`config.mk`:
```
export PLATFORM = asap7
export DESIGN_NAME = pio_cmd_master_flat
export DESIGN_NICKNAME = d
export VERILOG_FILES = /design/src/rtl/pio_cmd_master_if.sv /design/src/rtl/pio_cmd_master.sv /design/src/flat_wrapper.sv
export SDC_FILE = /design/constraint.sdc
export NUM_CORES = 1
export LEC_CHECK = 0
export ABC_AREA = 1
export BUFFER_PORTS_ARGS = -buffer_cell BUFx3_ASAP7_75t_R
export CORE_ASPECT_RATIO = 2
export CORE_MARGIN = 1
export CORE_UTILIZATION = 63
export CORNER = TC
export DETAILED_ROUTE_END_ITERATION = 8
export GPL_TIMING_DRIVEN = 0
export HOLD_SLACK_MARGIN = 12.0
export PLACE_DENSITY = 0.87
export SYNTH_ARGS = -nofsm -noshare
export SYNTH_HDL_FRONTEND = slang
export SYNTH_SLANG_ARGS = --single-unit
```
`constraint.sdc`:
```
# times in ps, capacitances in fF
create_clock -name clk -period 791 [get_ports clk]
set_input_delay 0 -clock clk [delete_from_list [all_inputs] [get_ports clk]]
set_output_delay 0 -clock clk [all_outputs]
set_load 0.5 [all_outputs]
```
`src/rtl/pio_cmd_master_if.sv`:
```
// Bundle of request, PIO bus and response signals for pio_cmd_master.
// The master modport is the design side; the slave modport is the requester/bus side.
interface pio_cmd_master_if #(
  parameter int ADDR_W = 16,
  parameter int DATA_W = 32
);
  // Request side
  logic              req_vld;
  logic              req_rdy;
  logic              req_rw;
  logic [ADDR_W-1:0] req_addr;
  logic [DATA_W-1:0] req_data;
  // PIO bus side
  logic              cmd_vld;
  logic [ADDR_W-1:0] addr;
  logic [DATA_W-1:0] data_w;
  logic              rw;
  logic              drive_en;
  logic [DATA_W-1:0] data_r;
  logic              rd_vld;
  // Response and status
  logic              rsp_vld;
  logic              rsp_rw;
  logic [ADDR_W-1:0] rsp_addr;
  logic [DATA_W-1:0] rsp_data;
  logic              rsp_err;
  logic              stray_rd;
  logic              idle;

  modport master (
    input  req_vld, req_rw, req_addr, req_data, data_r, rd_vld,
    output req_rdy, cmd_vld, addr, data_w, rw, drive_en,
    output rsp_vld, rsp_rw, rsp_addr, rsp_data, rsp_err, stray_rd, idle
  );

  modport slave (
    output req_vld, req_rw, req_addr, req_data, data_r, rd_vld,
    input  req_rdy, cmd_vld, addr, data_w, rw, drive_en,
    input  rsp_vld, rsp_rw, rsp_addr, rsp_data, rsp_err, stray_rd, idle
  );
endinterface

```
`src/rtl/pio_cmd_master.sv`:
```
// Queued PIO bus master: buffers read/write requests in a small FIFO, issues
// them one at a time as single-cycle commands, waits for read data with a
// timeout, and returns one in-order response per request.
module pio_cmd_master #(
  parameter int ADDR_W  = 16,
  parameter int DATA_W  = 32,
  parameter int DEPTH   = 4,
  parameter int TIMEOUT = 255
) (
  input  logic             clk,
  input  logic             rst,
  pio_cmd_master_if.master bus
);
  localparam int PTR_W = $clog2(DEPTH);
  localparam int CNT_W = $clog2(TIMEOUT + 1);
  localparam logic [PTR_W:0]   DEPTH_C  = (PTR_W + 1)'(DEPTH);
  // Last WAIT_RD cycle: counter starts at 0, so TIMEOUT cycles end at TIMEOUT-1
  localparam logic [CNT_W-1:0] TMO_LAST = CNT_W'(TIMEOUT - 1);

  typedef struct packed {
    logic              rw;
    logic [ADDR_W-1:0] addr;
    logic [DATA_W-1:0] data;
  } req_t;

  typedef enum logic [1:0] {IDLE, ISSUE, WAIT_RD} state_t;

  req_t              fifo_mem [DEPTH];
  req_t              head;
  logic [PTR_W-1:0]  wr_ptr_reg;
  logic [PTR_W-1:0]  rd_ptr_reg;
  logic [PTR_W:0]    count_reg;
  logic [CNT_W-1:0]  tmo_cnt_reg;
  state_t            state_reg;
  logic              cur_rw_reg;
  logic [ADDR_W-1:0] cur_addr_reg;
  logic              push;
  logic              pop;
  logic              rd_pending;

  assign bus.req_rdy  = !rst && (count_reg < DEPTH_C);
  assign push         = bus.req_vld && bus.req_rdy;
  assign pop          = (state_reg == IDLE) && (count_reg != '0);
  assign head         = fifo_mem[rd_ptr_reg];
  assign rd_pending   = ((state_reg == ISSUE) && !cur_rw_reg) || (state_reg == WAIT_RD);
  assign bus.drive_en = bus.cmd_vld;
  assign bus.idle     = (count_reg == '0) && (state_reg == IDLE);

  // Request storage; left unreset so it can map onto distributed RAM
  always_ff @(posedge clk) begin
    if (push) begin
      fifo_mem[wr_ptr_reg] <= {bus.req_rw, bus.req_addr, bus.req_data};
    end
  end

  // FIFO bookkeeping, command sequencing and registered bus/response outputs
  always_ff @(posedge clk) begin
    if (rst) begin
      state_reg    <= IDLE;
      wr_ptr_reg   <= '0;
      rd_ptr_reg   <= '0;
      count_reg    <= '0;
      tmo_cnt_reg  <= '0;
      cur_rw_reg   <= 1'b0;
      cur_addr_reg <= '0;
      bus.cmd_vld  <= 1'b0;
      bus.addr     <= '0;
      bus.data_w   <= '0;
      bus.rw       <= 1'b0;
      bus.rsp_vld  <= 1'b0;
      bus.rsp_rw   <= 1'b0;
      bus.rsp_addr <= '0;
      bus.rsp_data <= '0;
      bus.rsp_err  <= 1'b0;
      bus.stray_rd <= 1'b0;
    end else begin
      // Response is a single-cycle pulse; fields read as zero between pulses
      bus.rsp_vld  <= 1'b0;
      bus.rsp_rw   <= 1'b0;
      bus.rsp_addr <= '0;
      bus.rsp_data <= '0;
      bus.rsp_err  <= 1'b0;

      if (push) wr_ptr_reg <= wr_ptr_reg + 1'b1;
      if (pop)  rd_ptr_reg <= rd_ptr_reg + 1'b1;
      if (push && !pop)      count_reg <= count_reg + 1'b1;
      else if (pop && !push) count_reg <= count_reg - 1'b1;

      // Read data with nothing outstanding is only flagged, never consumed
      if (bus.rd_vld && !rd_pending) bus.stray_rd <= 1'b1;

      case (state_reg)
        IDLE: begin
          if (pop) begin
            bus.cmd_vld  <= 1'b1;
            bus.addr     <= head.addr;
            bus.data_w   <= head.data;
            bus.rw       <= head.rw;
            cur_rw_reg   <= head.rw;
            cur_addr_reg <= head.addr;
            state_reg    <= ISSUE;
          end
        end
        ISSUE: begin
          // Command is on the bus for this cycle only
          bus.cmd_vld <= 1'b0;
          bus.addr    <= '0;
          bus.data_w  <= '0;
          bus.rw      <= 1'b0;
          if (cur_rw_reg) begin
            bus.rsp_vld  <= 1'b1;
            bus.rsp_rw   <= 1'b1;
            bus.rsp_addr <= cur_addr_reg;
            state_reg    <= IDLE;
          end else if (bus.rd_vld) begin
            bus.rsp_vld  <= 1'b1;
            bus.rsp_addr <= cur_addr_reg;
            bus.rsp_data <= bus.data_r;
            state_reg    <= IDLE;
          end else begin
            tmo_cnt_reg <= '0;
            state_reg   <= WAIT_RD;
          end
        end
        WAIT_RD: begin
          // Data arriving on the final allowed cycle still wins over the timeout
          if (bus.rd_vld) begin
            bus.rsp_vld  <= 1'b1;
            bus.rsp_addr <= cur_addr_reg;
            bus.rsp_data <= bus.data_r;
            state_reg    <= IDLE;
          end else if (tmo_cnt_reg == TMO_LAST) begin
            bus.rsp_vld  <= 1'b1;
            bus.rsp_addr <= cur_addr_reg;
            bus.rsp_err  <= 1'b1;
            state_reg    <= IDLE;
          end else begin
            tmo_cnt_reg <= tmo_cnt_reg + 1'b1;
          end
        end
        default: state_reg <= IDLE;
      endcase
    end
  end
endmodule

```
`src/flat_wrapper.sv`:
```
// flat-port wrapper written by rule: the top's interface ports become plain ports
module pio_cmd_master_flat 
#(
  parameter int ADDR_W  = 16,
  parameter int DATA_W  = 32,
  parameter int DEPTH   = 4,
  parameter int TIMEOUT = 255
)
  (clk, rst, bus_req_vld, bus_req_rw, bus_req_addr, bus_req_data, bus_data_r, bus_rd_vld, bus_req_rdy, bus_cmd_vld, bus_addr, bus_data_w, bus_rw, bus_drive_en, bus_rsp_vld, bus_rsp_rw, bus_rsp_addr, bus_rsp_data, bus_rsp_err, bus_stray_rd, bus_idle);
  pio_cmd_master_if #(.ADDR_W(ADDR_W), .DATA_W(DATA_W)) bus_i ();
  input  logic clk;
  input  logic rst;
  input wire logic [$bits(bus_i.req_vld)-1:0] bus_req_vld;
  input wire logic [$bits(bus_i.req_rw)-1:0] bus_req_rw;
  input wire logic [$bits(bus_i.req_addr)-1:0] bus_req_addr;
  input wire logic [$bits(bus_i.req_data)-1:0] bus_req_data;
  input wire logic [$bits(bus_i.data_r)-1:0] bus_data_r;
  input wire logic [$bits(bus_i.rd_vld)-1:0] bus_rd_vld;
  output wire logic [$bits(bus_i.req_rdy)-1:0] bus_req_rdy;
  output wire logic [$bits(bus_i.cmd_vld)-1:0] bus_cmd_vld;
  output wire logic [$bits(bus_i.addr)-1:0] bus_addr;
  output wire logic [$bits(bus_i.data_w)-1:0] bus_data_w;
  output wire logic [$bits(bus_i.rw)-1:0] bus_rw;
  output wire logic [$bits(bus_i.drive_en)-1:0] bus_drive_en;
  output wire logic [$bits(bus_i.rsp_vld)-1:0] bus_rsp_vld;
  output wire logic [$bits(bus_i.rsp_rw)-1:0] bus_rsp_rw;
  output wire logic [$bits(bus_i.rsp_addr)-1:0] bus_rsp_addr;
  output wire logic [$bits(bus_i.rsp_data)-1:0] bus_rsp_data;
  output wire logic [$bits(bus_i.rsp_err)-1:0] bus_rsp_err;
  output wire logic [$bits(bus_i.stray_rd)-1:0] bus_stray_rd;
  output wire logic [$bits(bus_i.idle)-1:0] bus_idle;
  assign bus_i.req_vld = bus_req_vld;
  assign bus_i.req_rw = bus_req_rw;
  assign bus_i.req_addr = bus_req_addr;
  assign bus_i.req_data = bus_req_data;
  assign bus_i.data_r = bus_data_r;
  assign bus_i.rd_vld = bus_rd_vld;
  assign bus_req_rdy = bus_i.req_rdy;
  assign bus_cmd_vld = bus_i.cmd_vld;
  assign bus_addr = bus_i.addr;
  assign bus_data_w = bus_i.data_w;
  assign bus_rw = bus_i.rw;
  assign bus_drive_en = bus_i.drive_en;
  assign bus_rsp_vld = bus_i.rsp_vld;
  assign bus_rsp_rw = bus_i.rsp_rw;
  assign bus_rsp_addr = bus_i.rsp_addr;
  assign bus_rsp_data = bus_i.rsp_data;
  assign bus_rsp_err = bus_i.rsp_err;
  assign bus_stray_rd = bus_i.stray_rd;
  assign bus_idle = bus_i.idle;
  pio_cmd_master #(.ADDR_W(ADDR_W), .DATA_W(DATA_W), .DEPTH(DEPTH), .TIMEOUT(TIMEOUT)) u_core (.clk(clk), .rst(rst), .bus(bus_i));
endmodule
```
### Word level (Yosys, flattened, before mapping)

Memory sizes are Yosys's and may differ from the RTL's. A register that Yosys moved wholly into a read port is not among the register bits.
Cells that the tools add are included.

* word-level logic and storage cells: 100
* memories: 1
* output and inout bits: 105
* input bits: 85
* bits in registers: 136
* RAM bits: 196

* bitwise gates (word level): 2
* eq/ne operators: 9
* muxes and demuxes: 39
* order comparisons: 1
* reduce and logical (&&, ||, !) cells: 26
* $add $sub $neg: 5

Memories
* u_core.fifo_mem: depth 4, bits a word 49, rd ports 1, clocked after Yosys merged registers in 1, wr ports 1, RTL line pio_cmd_master.sv:28 `req_t fifo_mem [DEPTH];`

Operators with widths (count)
* $pmux W32 S2: 2
* $mux W32: 3
* $mux W16: 5
* $pmux W16 S2: 2
* $mux W8: 4
* $pmux W8 S2: 1
* $mux W2: 7
* $mux W1: 9
* $add A8 B1 Y8 const B: 1
* $eq A8 B8 Y1 const B: 1
* $logic_and A1 B1 Y1: 8
* $ne A2 B2 Y1 const B: 4
* $mux W3: 2
* $pmux W1 S2: 3
* $pmux W2 S3: 1
* $reduce_and A2 Y1: 3
* $reduce_bool A2 Y1: 3
* $logic_not A1 Y1: 5
* $reduce_and A5 Y1: 1
* $add A2 B1 Y2 const B: 2
* $add A3 B1 Y3 const B: 1
* $logic_not A3 Y1: 1
* $lt A3 B3 Y1 const B: 1
* $ne A3 B3 Y1 const B: 1
* 10 further kinds: 11

### Logic depth before layout (Yosys ltp)

Gate-level depths: netlist of the first run.

* word-level depth: 7
* mapped depth: 10
* mapped depth without buffers: 9

### Least setup slack after synthesis of the first run

OpenSTA, ideal clock, no wires.

* path type: flip-flop to flip-flop
* start: reg u_core.count_reg[2]
* end: reg u_core.count_reg[1]
* data required time: 773.3 ps
* setup time: 17.7 ps
* cell stages (with the launch flop): 8
* period minus slack after synthesis: 257.9 ps
* arrival: 240.3 ps
* setup slack: 533.1 ps
* path buffers: 0
* cells stage by stage: DFFHQNx1 > AND3x1 > NOR2x2 > NOR2x1 > INVx1 > FAx1 > AOI21x1 > OA21x2

* word-level cells in the longest chain between the ends: 6
* elaborated cells between the ends (all ways): 11
* those cells by class: 1 x order compare; 1 x mux; 9 x reduce/logical

Ends and longest elaborated chain
* from (decl): RTL line pio_cmd_master.sv:32 `logic [PTR_W:0] count_reg;`
* from (signal assigned): RTL line pio_cmd_master.sv:86 `if (push && !pop) count_reg <= count_reg + 1'b1;`
* from (signal assigned): RTL line pio_cmd_master.sv:87 `else if (pop && !push) count_reg <= count_reg - 1'b1;`
* $lt A3 B3 Y1: RTL line pio_cmd_master.sv:41 `assign bus.req_rdy = !rst && (count_reg < DEPTH_C);`
* $logic_and A1 B1 Y1: RTL line pio_cmd_master.sv:41
* $logic_and A1 B1 Y1: RTL line pio_cmd_master.sv:42 `assign push = bus.req_vld && bus.req_rdy;`
* $logic_not A1 Y1: RTL line pio_cmd_master.sv:87
* $logic_and A1 B1 Y1: RTL line pio_cmd_master.sv:87
* $reduce_bool A2 Y1 (no source line)

Several ways; a longest one is shown, not always the timed one.
A chain may end at the register's enable or synchronous reset.

### Worst setup path in the final report of the first run

* start: reg u_core.state_reg[0]
* end: reg u_core.bus.rsp_data[21] (netlist name)

* word-level cells in the longest chain between the ends: 2
* elaborated cells between the ends (all ways): 3
* those cells by class: 2 x eq/ne; 1 x mux

Ends and longest elaborated chain
* from (decl): RTL line pio_cmd_master.sv:34 `state_t state_reg;`
* from (signal assigned): RTL line pio_cmd_master.sv:59 `state_reg <= IDLE;`
* from (signal assigned): RTL line pio_cmd_master.sv:101 `state_reg <= ISSUE;`
* from (signal assigned): RTL line pio_cmd_master.sv:114 `state_reg <= IDLE;`
* $eq A2 B2 Y1 / $eq A2 B1 Y1 (equally long branches): RTL line pio_cmd_master.sv:92 `case (state_reg)`
* $pmux W32 S2 (*): RTL line pio_cmd_master.sv:92

Mark *: on every way between the ends. The rest lies on a longest branch, timed or not.

==> results of run 1 <==
cell usage in the layout, fill, tap and decap left out, drive strengths merged:
| cell type | Yosys | final |
|---|---|---|
| AOI21 | 40 | 40 |
| AND2 | 33 | 33 |
| NOR2 | 222 | 222 |
| BUF | 103 | 784 |
| DFFHQN | 334 | 334 |
| AND4 | 1 | 1 |
| OAI21 | 5 | 5 |
| AND3 | 43 | 43 |
| INV | 144 | 144 |
| NAND3 | 2 | 2 |
| OR3 | 35 | 35 |
| OA21 | 20 | 20 |
| NAND2 | 44 | 44 |
| AO21 | 454 | 454 |
| XOR2 | 1 | 1 |
| NOR3 | 1 | 1 |
| FA | 1 | 1 |
logic make-up after synthesis:
family	after synthesis
xor+xnor	1
fa+ha+maj	1
compound gates	519
simple gates	381
buf+inv	247
flops	334
worst min-delay path, cell delays in order:
cell and delay (ps):
BUFx2 15, BUFx2 17, BUFx2 18, BUFx3 17
BUFx2 17, AND3x1 14, BUFx2 18
power by group through the flow:
stage | Sequential [mW] | Clock, mW | Combinational (mW)
after floorplan | 0.934 | 0 | 0.609
after global placement | 0.945 | 0 | 0.749
after detailed placement | 0.949 | 0 | 0.761
after CTS | 0.930 | 0.318 | 0.813
after global routing | 0.941 | 0.331 | 0.869
final | 0.934 | 0.322 | 0.839
layer usage:
metal	vias up	track usage (%)	share of wire, %
M5	0	2.58	2.9
M3	1205	37.8	58
M6	0	0	0
M1	6154	-	-
M2	8529	27.5	29
M4	131	2.51	9.6
M7	-	0	0
final cells by class:
cell class	instances	share of cell area [%]
flip-flops and latches	334	37.4
inverters	144	2.46
plain buffers	103	4.40
well taps	184	2.06
multi-input cells	902	31.9
clock buffers	26	2.35
repair buffers	655	19.4
worst max path at each step:
stage,from,to,slack (ps),cells past startpoint
floorplan,u_core.count_reg[2],u_core.count_reg[1],533,7
global placement,u_core.tmo_cnt_reg[2],u_core.bus.rsp_addr[12],503,7
detailed placement,u_core.tmo_cnt_reg[2],u_core.bus.rsp_addr[10],502,7
CTS,u_core.tmo_cnt_reg[2],u_core.bus.rsp_addr[8],494,7
global route,u_core.state_reg[0],u_core.bus.rsp_data[28],474,8
finish,u_core.state_reg[0],u_core.bus.rsp_data[21],474,8
per-stage QoR:
stage	instances	hold slack (ps)	cell area, sq um
3_3_place_gp	1855	18.4	220
2_1_floorplan	1483	2.57	198
6_report	2348	13.9	260
4_1_cts	2259	-49.1	254
3_5_place_dp	1855	18.5	220
5_1_grt	2348	9.98	260
==> results.yml, run 1 <==
outcome:
  status: "completed"
cts:
  clk_pin_slew_worst_paths_ps: 23
  clock_path_buffers: 3
  insertion_delay_ps: 86
  clock_sinks: 334
  cts_made_buffers: 16
  postCtsSetupBuffers: 0
  ctsHoldBuffers: 378
  cts_resized: 0
  cts_tree: "done"
  htree_levels: 1
  cts_root_buffer: "BUFx8"
route:
  dr_wl_m4_um: 505
  m3_length_mm: 3.05
  ant_nets: 0
  wl_mm: 5.24
  post_drt_wl_per_cell_um: 2.23
  remaining_drc_errors: 0
  drt-m2-wl_mm: 1.53
  drtPass1Iterations: 4
  vias: 16000
  drt_iter0_drc: 349
  viasPerCell: 6.82
power_and_ir_drop:
  switching_power_mw: 0.665
  pwr-share-seq_pct: 44.6
  combPwrFrac_pct: 40.1
  p_sw_share_pct: 31.8
  p_per_area_nw_per_um2: 8040
  leakage_nw: 250
  clock_power_share_pct: 15.4
  p_int_mw: 1.43
  ir_worst_vdd_uv: 3390
  p_total_mw: 2.09
synthesis:
  yosys-top-cells-count: "384 x AO21x1, 334 x DFFHQNx1, 217 x NOR2x1"
  synth_top_area_cell: "DFFHQNx1"
  synth_most_common_cell: "AO21x1"
  async_flop_share_pct: 0
  synth_simple_gate_area_share_pct: 17.5
  yosys-top-cells-area: "DFFHQNx1 49%, AO21x1 17%, NOR2x1 9.6%"
  ys_ff_latch: 334
  synthAdderAreaFrac_pct: 0.103
  ys.flop_type: "DFFHQNx1"
  synthCells: 1483
  synth_xor_xnor_area_share_pct: 0.0809
  synth_comb_area_leader: "compound AO/OA/AOI/OAI gates"
  synth_cell_type_count: 30
  yosysWarnings: 1
  synth-compound-area-share_pct: 24.2
  yosysSeqAreaShare_pct: 49.1
  synth.net_count: 1569
  synth_top_area_share_pct: 49.1
  avgSynthCellArea_sq_um: 0.134
  syn_area_sq_um: 198
placed_design:
  dp_hpwl_mm: 3.07
  io_buffers: 188
  pre_cts_ws_ps: 502
  gp_congestion: 0.570
floorplan:
  io_pins: 190
  coreArea_sq_um: 310
  die_h_um: 27.1
  num_rows: 92
  die_area_sq_um: 394
  die_w_um: 14.5
  start_util_pct: 64.0
setup_path:
  cp.arrival_ps: 389
  critPathCaptureType: "flip-flop"
  path_common_cell: "INVx1"
  crit_chain: "INVx1 > NOR2x2 > INVx1 > AO21x1 > INVx1 > BUFx2 > AND3x1 > BUFx2"
  r2r_cells: 8
  worstPathRequired_ps: 863
  crit_family: "buffers and inverters"
  cp_slowest_cell: "DFFHQNx1"
  worst_r2r_endpoint: "u_core.bus.rsp_data[21]"
  cpPeakStageDelay_ps: 72
  rrSetupSlack_ps: 474
  cp-start-kind: "flip-flop"
  critPathKind: "reg -> reg"
  critPathBufInv: 5
  timing.rr.start: "u_core.state_reg[0]"
  cp_max_fo: 10
worst_hold_path:
  hp-class: "in -> reg"
  min_to: "u_core.bus.rsp_data[20]"
  hold_depth: 7
  hold_start: "bus_data_r[20]"
cells_and_area:
  drive_above_1_share_pct: 42.7
  fin_util_pct: 84.0
  antennaDiodeCount: 0
  syn2layout_area_growth_pct: 31.2
  seqCellArea_sq_um: 97.4
  regMostFlops: "u_core.fifo_mem"
  reg_top3: "u_core.fifo_mem x196, u_core.bus.data_w x32, u_core.bus.rsp_data x32"
  n_fill_cell: 1159
  largest_reg_flops: 196
  nets: 2242
  multi_input_area_sq_um: 83.1
timing:
  hold_violations: 0
  rsz0062_at_grt: "no"
  timing.final.max_slew_violations: 0
  slew_headroom_pct: 70.5
  layout_setup_ws_ps: 474
  worst_pin_slew_ps: 94.3
  period_minus_slack_ps: 317
  fmax_ghz: 3.15
  finalSetupViolations: 0
  setup_tns_ps: 0
  clock_skew_ps: 8.37
  post-route-period-util_pct: 40.1
global_route:
  grt-ovfl-total: 0
  grt_pass1_wl_mm: 7.61
  grt_pass1_vias: 15100
  grtUsageTotal_pct: 14.8
  grt_max_degree: 28
run:
  drv_cap: 0
(Power assumes the default switching activity.)
==> run 2: changes to the inputs <==
CORE_UTILIZATION = 58   (was 63)
PLACE_DENSITY = 0.81   (was 0.87)
clock period = 305 ps   (was 791 ps; I/O delays follow)
==> run 2 against run 1 <==
  * Combinational power rose to 2.6 times the previous value
  * Critical path depth fell by 1
  * Setup slack got worse by 470 ps
  * Count of clock-buffer cells in the layout fell by 2
  * Largest cell class unchanged
  * Largest power group unchanged
==> results.yml, run 2 (same netlist as run 1, synthesis figures left out) <==
outcome:
  status: "completed"
run:
  drv_cap: 0
timing:
  period_minus_slack_ps: 302
  post-route-period-util_pct: 99.0
  slew_headroom_pct: 71.8
  clock_skew_ps: 8.88
  layout_setup_ws_ps: 3.10
  finalSetupViolations: 0
  worst_pin_slew_ps: 90.1
  timing.final.max_slew_violations: 0
  fmax_ghz: 3.31
  hold_violations: 0
cts:
  clk_pin_slew_worst_paths_ps: 20
  clock_sinks: 334
  cts_made_buffers: 17
  htree_levels: 1
  cts_tree: "done"
  insertion_delay_ps: 88
  cts_resized: 0
  clock_path_buffers: 3
  cts_root_buffer: "BUFx8"
global_route:
  grt.m4_usage_pct: 1.81
  grt-ovfl-total: 0
  gr-max-usage-layer: "M3"
  use_m3_pct: 33.2
  grtUsageTotal_pct: 13.2
  grt_max_degree: 28
  m2_usage_pct: 24.8
  grt_pass1_vias: 14900
  grt_pass1_wl_mm: 7.33
setup_path:
  critPathKind: "reg -> reg"
  cp-start-kind: "flip-flop"
  worstPathRequired_ps: 385
  worst_r2r_endpoint: "u_core.bus.rsp_addr[2]"
  timing.rr.start: "u_core.tmo_cnt_reg[2]"
  r2r_cells: 7
  cp.arrival_ps: 382
  critPathCaptureType: "flip-flop"
  rrSetupSlack_ps: 3
  cp_max_fo: 10
power_and_ir_drop:
  p_sw_share_pct: 31.5
  pwr-share-seq_pct: 44.2
  switching_power_mw: 1.72
  leakage_nw: 250
  clock_power_share_pct: 16.1
  p_total_mw: 5.46
  ir_worst_vdd_uv: 6610
  p_per_area_nw_per_um2: 20900
  p_int_mw: 3.75
  combPwrFrac_pct: 39.8
route:
  drt_iter0_drc: 241
  viasPerCell: 6.64
  wl_mm: 5.05
  drtPass1Iterations: 4
  remaining_drc_errors: 0
  ant_nets: 0
  vias: 15700
  post_drt_wl_per_cell_um: 2.14
cells_and_area:
  fin_cells: 2364
  fin_area_sq_um: 262
  largest_reg_flops: 196
  final_cell_mix: "534 x BUFx2, 384 x AO21x1, 334 x DFFHQNx1"
  fin_util_pct: 77.6
  drive_above_1_share_pct: 42.9
  regMostFlops: "u_core.fifo_mem"
  antennaDiodeCount: 0
  layout_commonest_cell: "BUFx2"
  nets: 2251
  syn2layout_area_growth_pct: 31.9
  reg_top3: "u_core.fifo_mem x196, u_core.bus.data_w x32, u_core.bus.rsp_data x32"
placed_design:
  dp_hpwl_mm: 3.11
  postPlaceCellArea_sq_um: 220
  gp_congestion: 0.555
  place_inst: 1863
  pre_cts_ws_ps: 13.8
  io_buffers: 188
floorplan:
  die_w_um: 15.1
  die_area_sq_um: 424
  start_util_pct: 58.8
  coreArea_sq_um: 337
  num_rows: 96
  die_h_um: 28.2
  io_pins: 190
worst_hold_path:
  hold_depth: 7
  hp-class: "in -> reg"
  hold_start: "bus_data_r[20]"
  min_to: "u_core.bus.rsp_data[20]"
[run 2: critical path, cell delays in order (launching register included)]
cell      delay (ps)
DFFHQNx1          75
NOR2x2            30
NAND2x2           24
NOR2x2            16
AOI21x1           46
AOI21x1           44
BUFx3             36
AND2x2            23
[run 2: area by class of cell]
class,instances,area [sq um]
Buffer,103,11.4
Tap cell,192,5.60
Clock buffer,24,6.28
Clock inverter,2,0.292
Multi-Input combinational cell,902,83.1
Sequential cell,334,97.4
Inverter,144,6.42
Timing Repair Buffer,663,51.1
Fill cell,1465,75.7
[run 2: timing repair]
item,4_1_cts,5_1_grt
hold buffers,379,95
setup buffers,0,1
endpoints found under the setup margin,0,9
endpoints found under the hold margin,334,30
[run 2: layer usage]
metal	share of wire (%)	vias to the layer above	wire, um
M7	0	-	0
M3	58	926	2920
M5	2.7	2	137
M6	0	0	0
M4	8.1	107	407
M2	31	8485	1580
M1	-	6171	-
[run 2: power groups by stage]
stage / registers (mW) / logic (mW) / clock network, mW
4_1_cts: 2.41 / 2.12 / 0.874
3_3_place_gp: 2.45 / 1.95 / 0
3_5_place_dp: 2.46 / 1.98 / 0
5_1_grt: 2.43 / 2.26 / 0.906
2_1_floorplan: 2.42 / 1.58 / 0
6_report: 2.41 / 2.17 / 0.878
[run 2: how the worst max path moves through the flow]
stage,start,to,slack [ps],cells past startpoint
final,u_core.tmo_cnt_reg[2],u_core.bus.rsp_addr[2],3,7
after global routing,u_core.tmo_cnt_reg[2],u_core.bus.rsp_addr[2],-1,7
after CTS,u_core.tmo_cnt_reg[2],u_core.bus.rsp_addr[12],4,7
after detailed placement,u_core.tmo_cnt_reg[2],u_core.bus.rsp_addr[12],14,7
after global placement,u_core.tmo_cnt_reg[2],u_core.bus.rsp_addr[12],14,7
after floorplan,u_core.count_reg[2],u_core.count_reg[1],47,7
[run 2: per-stage QoR]
stage	setup TNS, ps	hold slack (ps)
after floorplan	0	2.57
after global placement	0	18.4
after detailed placement	0	18.5
after CTS	0	-40.1
after global routing	-2.02	11.5
final	0	12.9
==> run 3: changes to the inputs <==
REMOVE_ABC_BUFFERS = 1   (was unset)
==> run 3 against run 2 <==
  * The flow now finishes with violations (setup timing)
  * Critical path depth rose by 1
  * Setup slack got worse by 12 ps
  * Design area fell by 0.75%
  * Routed wire length fell by 2.0%
  * Clock skew rose by 1.2 ps
  * Core utilization fell by 0.58 points
  * Maximum frequency fell by 3.9%
  * Total power rose by 0.42%
  * Count of clock-buffer cells in the layout did not move
  * Largest cell class unchanged
==> results.yml, run 3 (same netlist as run 1, synthesis figures left out) <==
cells_and_area:
  fin_cells: 2297
  drive_above_1_share_pct: 41.5
  final_cell_mix: "461 x BUFx2, 382 x AO21x1, 332 x DFFHQNx1"
  fin_util_pct: 77.0
  syn2layout_area_growth_pct: 30.9
  regMostFlops: "u_core.fifo_mem"
  fin_area_sq_um: 260
  nets: 2181
  largest_reg_flops: 196
  seqCellArea_sq_um: 97.4
  antennaDiodeCount: 0
  layout_commonest_cell: "BUFx2"
  multi_input_area_sq_um: 83.9
  n_fill_cell: 1354
  reg_top3: "u_core.fifo_mem x196, u_core.bus.data_w x32, u_core.bus.rsp_data x32"
placed_design:
  place_inst: 1792
  dp_hpwl_mm: 2.49
  postPlaceCellArea_sq_um: 216
  gp_congestion: 0.543
  io_buffers: 189
setup_path:
  critPathKind: "reg -> reg"
  cp_max_fo: 46
  cp-start-kind: "flip-flop"
  crit_chain: "BUFx24 > BUFx24 > INVx8 > BUFx24 > AO21x1 > AOI21x1 > OA21x2 > AO21x1"
  cp_slowest_cell: "DFFHQNx3"
  cpPeakStageDelay_ps: 79
  path_common_cell: "BUFx24"
  cp.arrival_ps: 393
  worstPathRequired_ps: 384
  critPathCaptureType: "flip-flop"
floorplan:
  coreArea_sq_um: 337
  die_w_um: 15.1
  die_h_um: 28.2
  start_util_pct: 58.8
  die_area_sq_um: 424
  io_pins: 190
  num_rows: 96
cts:
  cts_made_buffers: 16
  cts_tree: "done"
  htree_levels: 1
  insertion_delay_ps: 88
  clock_path_buffers: 3
  clock_sinks: 334
  cts_root_buffer: "BUFx8"
  clk_pin_slew_worst_paths_ps: 19
route:
  ant_nets: 0
  wl_mm: 4.95
  post_drt_wl_per_cell_um: 2.16
  vias: 15500
  remaining_drc_errors: 0
  viasPerCell: 6.75
  drtPass1Iterations: 4
  drt_iter0_drc: 343
timing:
  hold_violations: 0
  slew_headroom_pct: 51.9
  whs_ps: 15.5
  worst_pin_slew_ps: 154
  period_minus_slack_ps: 314
  post-route-period-util_pct: 103
  layout_setup_ws_ps: -9.19
  rsz0062_at_grt: "yes"
  timing.final.max_slew_violations: 0
  setup_tns_ps: -57.2
  fmax_ghz: 3.18
  finalSetupViolations: 16
  clock_skew_ps: 10.1
run:
  drv_cap: 0
global_route:
  grt_max_degree: 47
  grt-ovfl-total: 0
  grtUsageTotal_pct: 12.6
  grt_pass1_wl_mm: 7.08
  grt_pass1_vias: 14200
worst_hold_path:
  hp-class: "in -> reg"
power_and_ir_drop:
  p_per_area_nw_per_um2: 21100
  leakage_nw: 248
  ir_worst_vdd_uv: 7660
outcome:
  violations: "setup timing"
  status: "finished, violations left"
## run 3: changes by cell type in the layout (fill, tap and decap cells not counted), sizes merged
cell and delta:
NAND2 +2, INV +1, BUF -71, CKINVDC +1
## run 3: worst paths after layout
| check | start | to | slack (ps) | cells after the start |
|---|---|---|---|---|
| worst min-delay path | bus_req_vld | u_core.wr_ptr_reg[1] | 16 | 6 |
| worst max-delay path | flip-flop | u_core.cur_addr_reg[1] | -9 | 8 |
| worst max register to register | flip-flop | u_core.cur_addr_reg[1] | -9 | 8 |
| worst min register to register | u_core.cur_addr_reg[3] | u_core.bus.rsp_addr[3] | 60 | 2 |
## run 3: layout make-up
cell class / count / share of cell area (%)
Timing Repair Buffer: 695 / 23.0
Inverter: 144 / 2.67
Clock buffer: 24 / 2.28
Sequential cell: 334 / 37.5
Multi-Input combinational cell: 904 / 32.3
Tap cell: 192 / 2.16
Clock inverter: 4 / 0.112
## run 3: timing repair
| action | in CTS | in global routing |
|---|---|---|
| setup buffers | 7 | 7 |
| gates cloned | 5 | 1 |
| endpoints found under the hold margin | 285 | 27 |
| gates resized for setup | 22 | 10 |
| pin swaps | 3 | 3 |
| hold buffers | 368 | 91 |
| setup endpoints to repair | 236 | 97 |
## run 3: layer usage
layer	global-route usage, %	vias to the layer above	routed length [um]
M1	-	6036	-
M2	26.7	8355	1650
M4	1.89	107	462
M5	2.13	2	127
M3	29.5	1010	2720
M6	0	2	0
M7	0	-	0
## run 3: report_power, final
group	leakage (nW)	total [mW]	switching, mW	internal (mW)
Clock	9.35	0.837	0.430	0.407
Sequential	74.7	2.41	0.297	2.12
Combinational	163	2.24	0.991	1.25
## run 3: worst max-delay path, delay by kind of cell, from the launching register on
family	cells	cell delay [ps]
buffers and inverters	4	102
AO/OA/AOI/OAI	4	94
flip-flops	1	79
## run 3: stage by stage
stage	power [mW]	worst slack, ps
after global routing	5.63	-6.36
after detailed placement	4.41	-175
after CTS	5.39	1.96
after floorplan	3.92	-404
final	5.49	-9.19
after global placement	4.23	-686
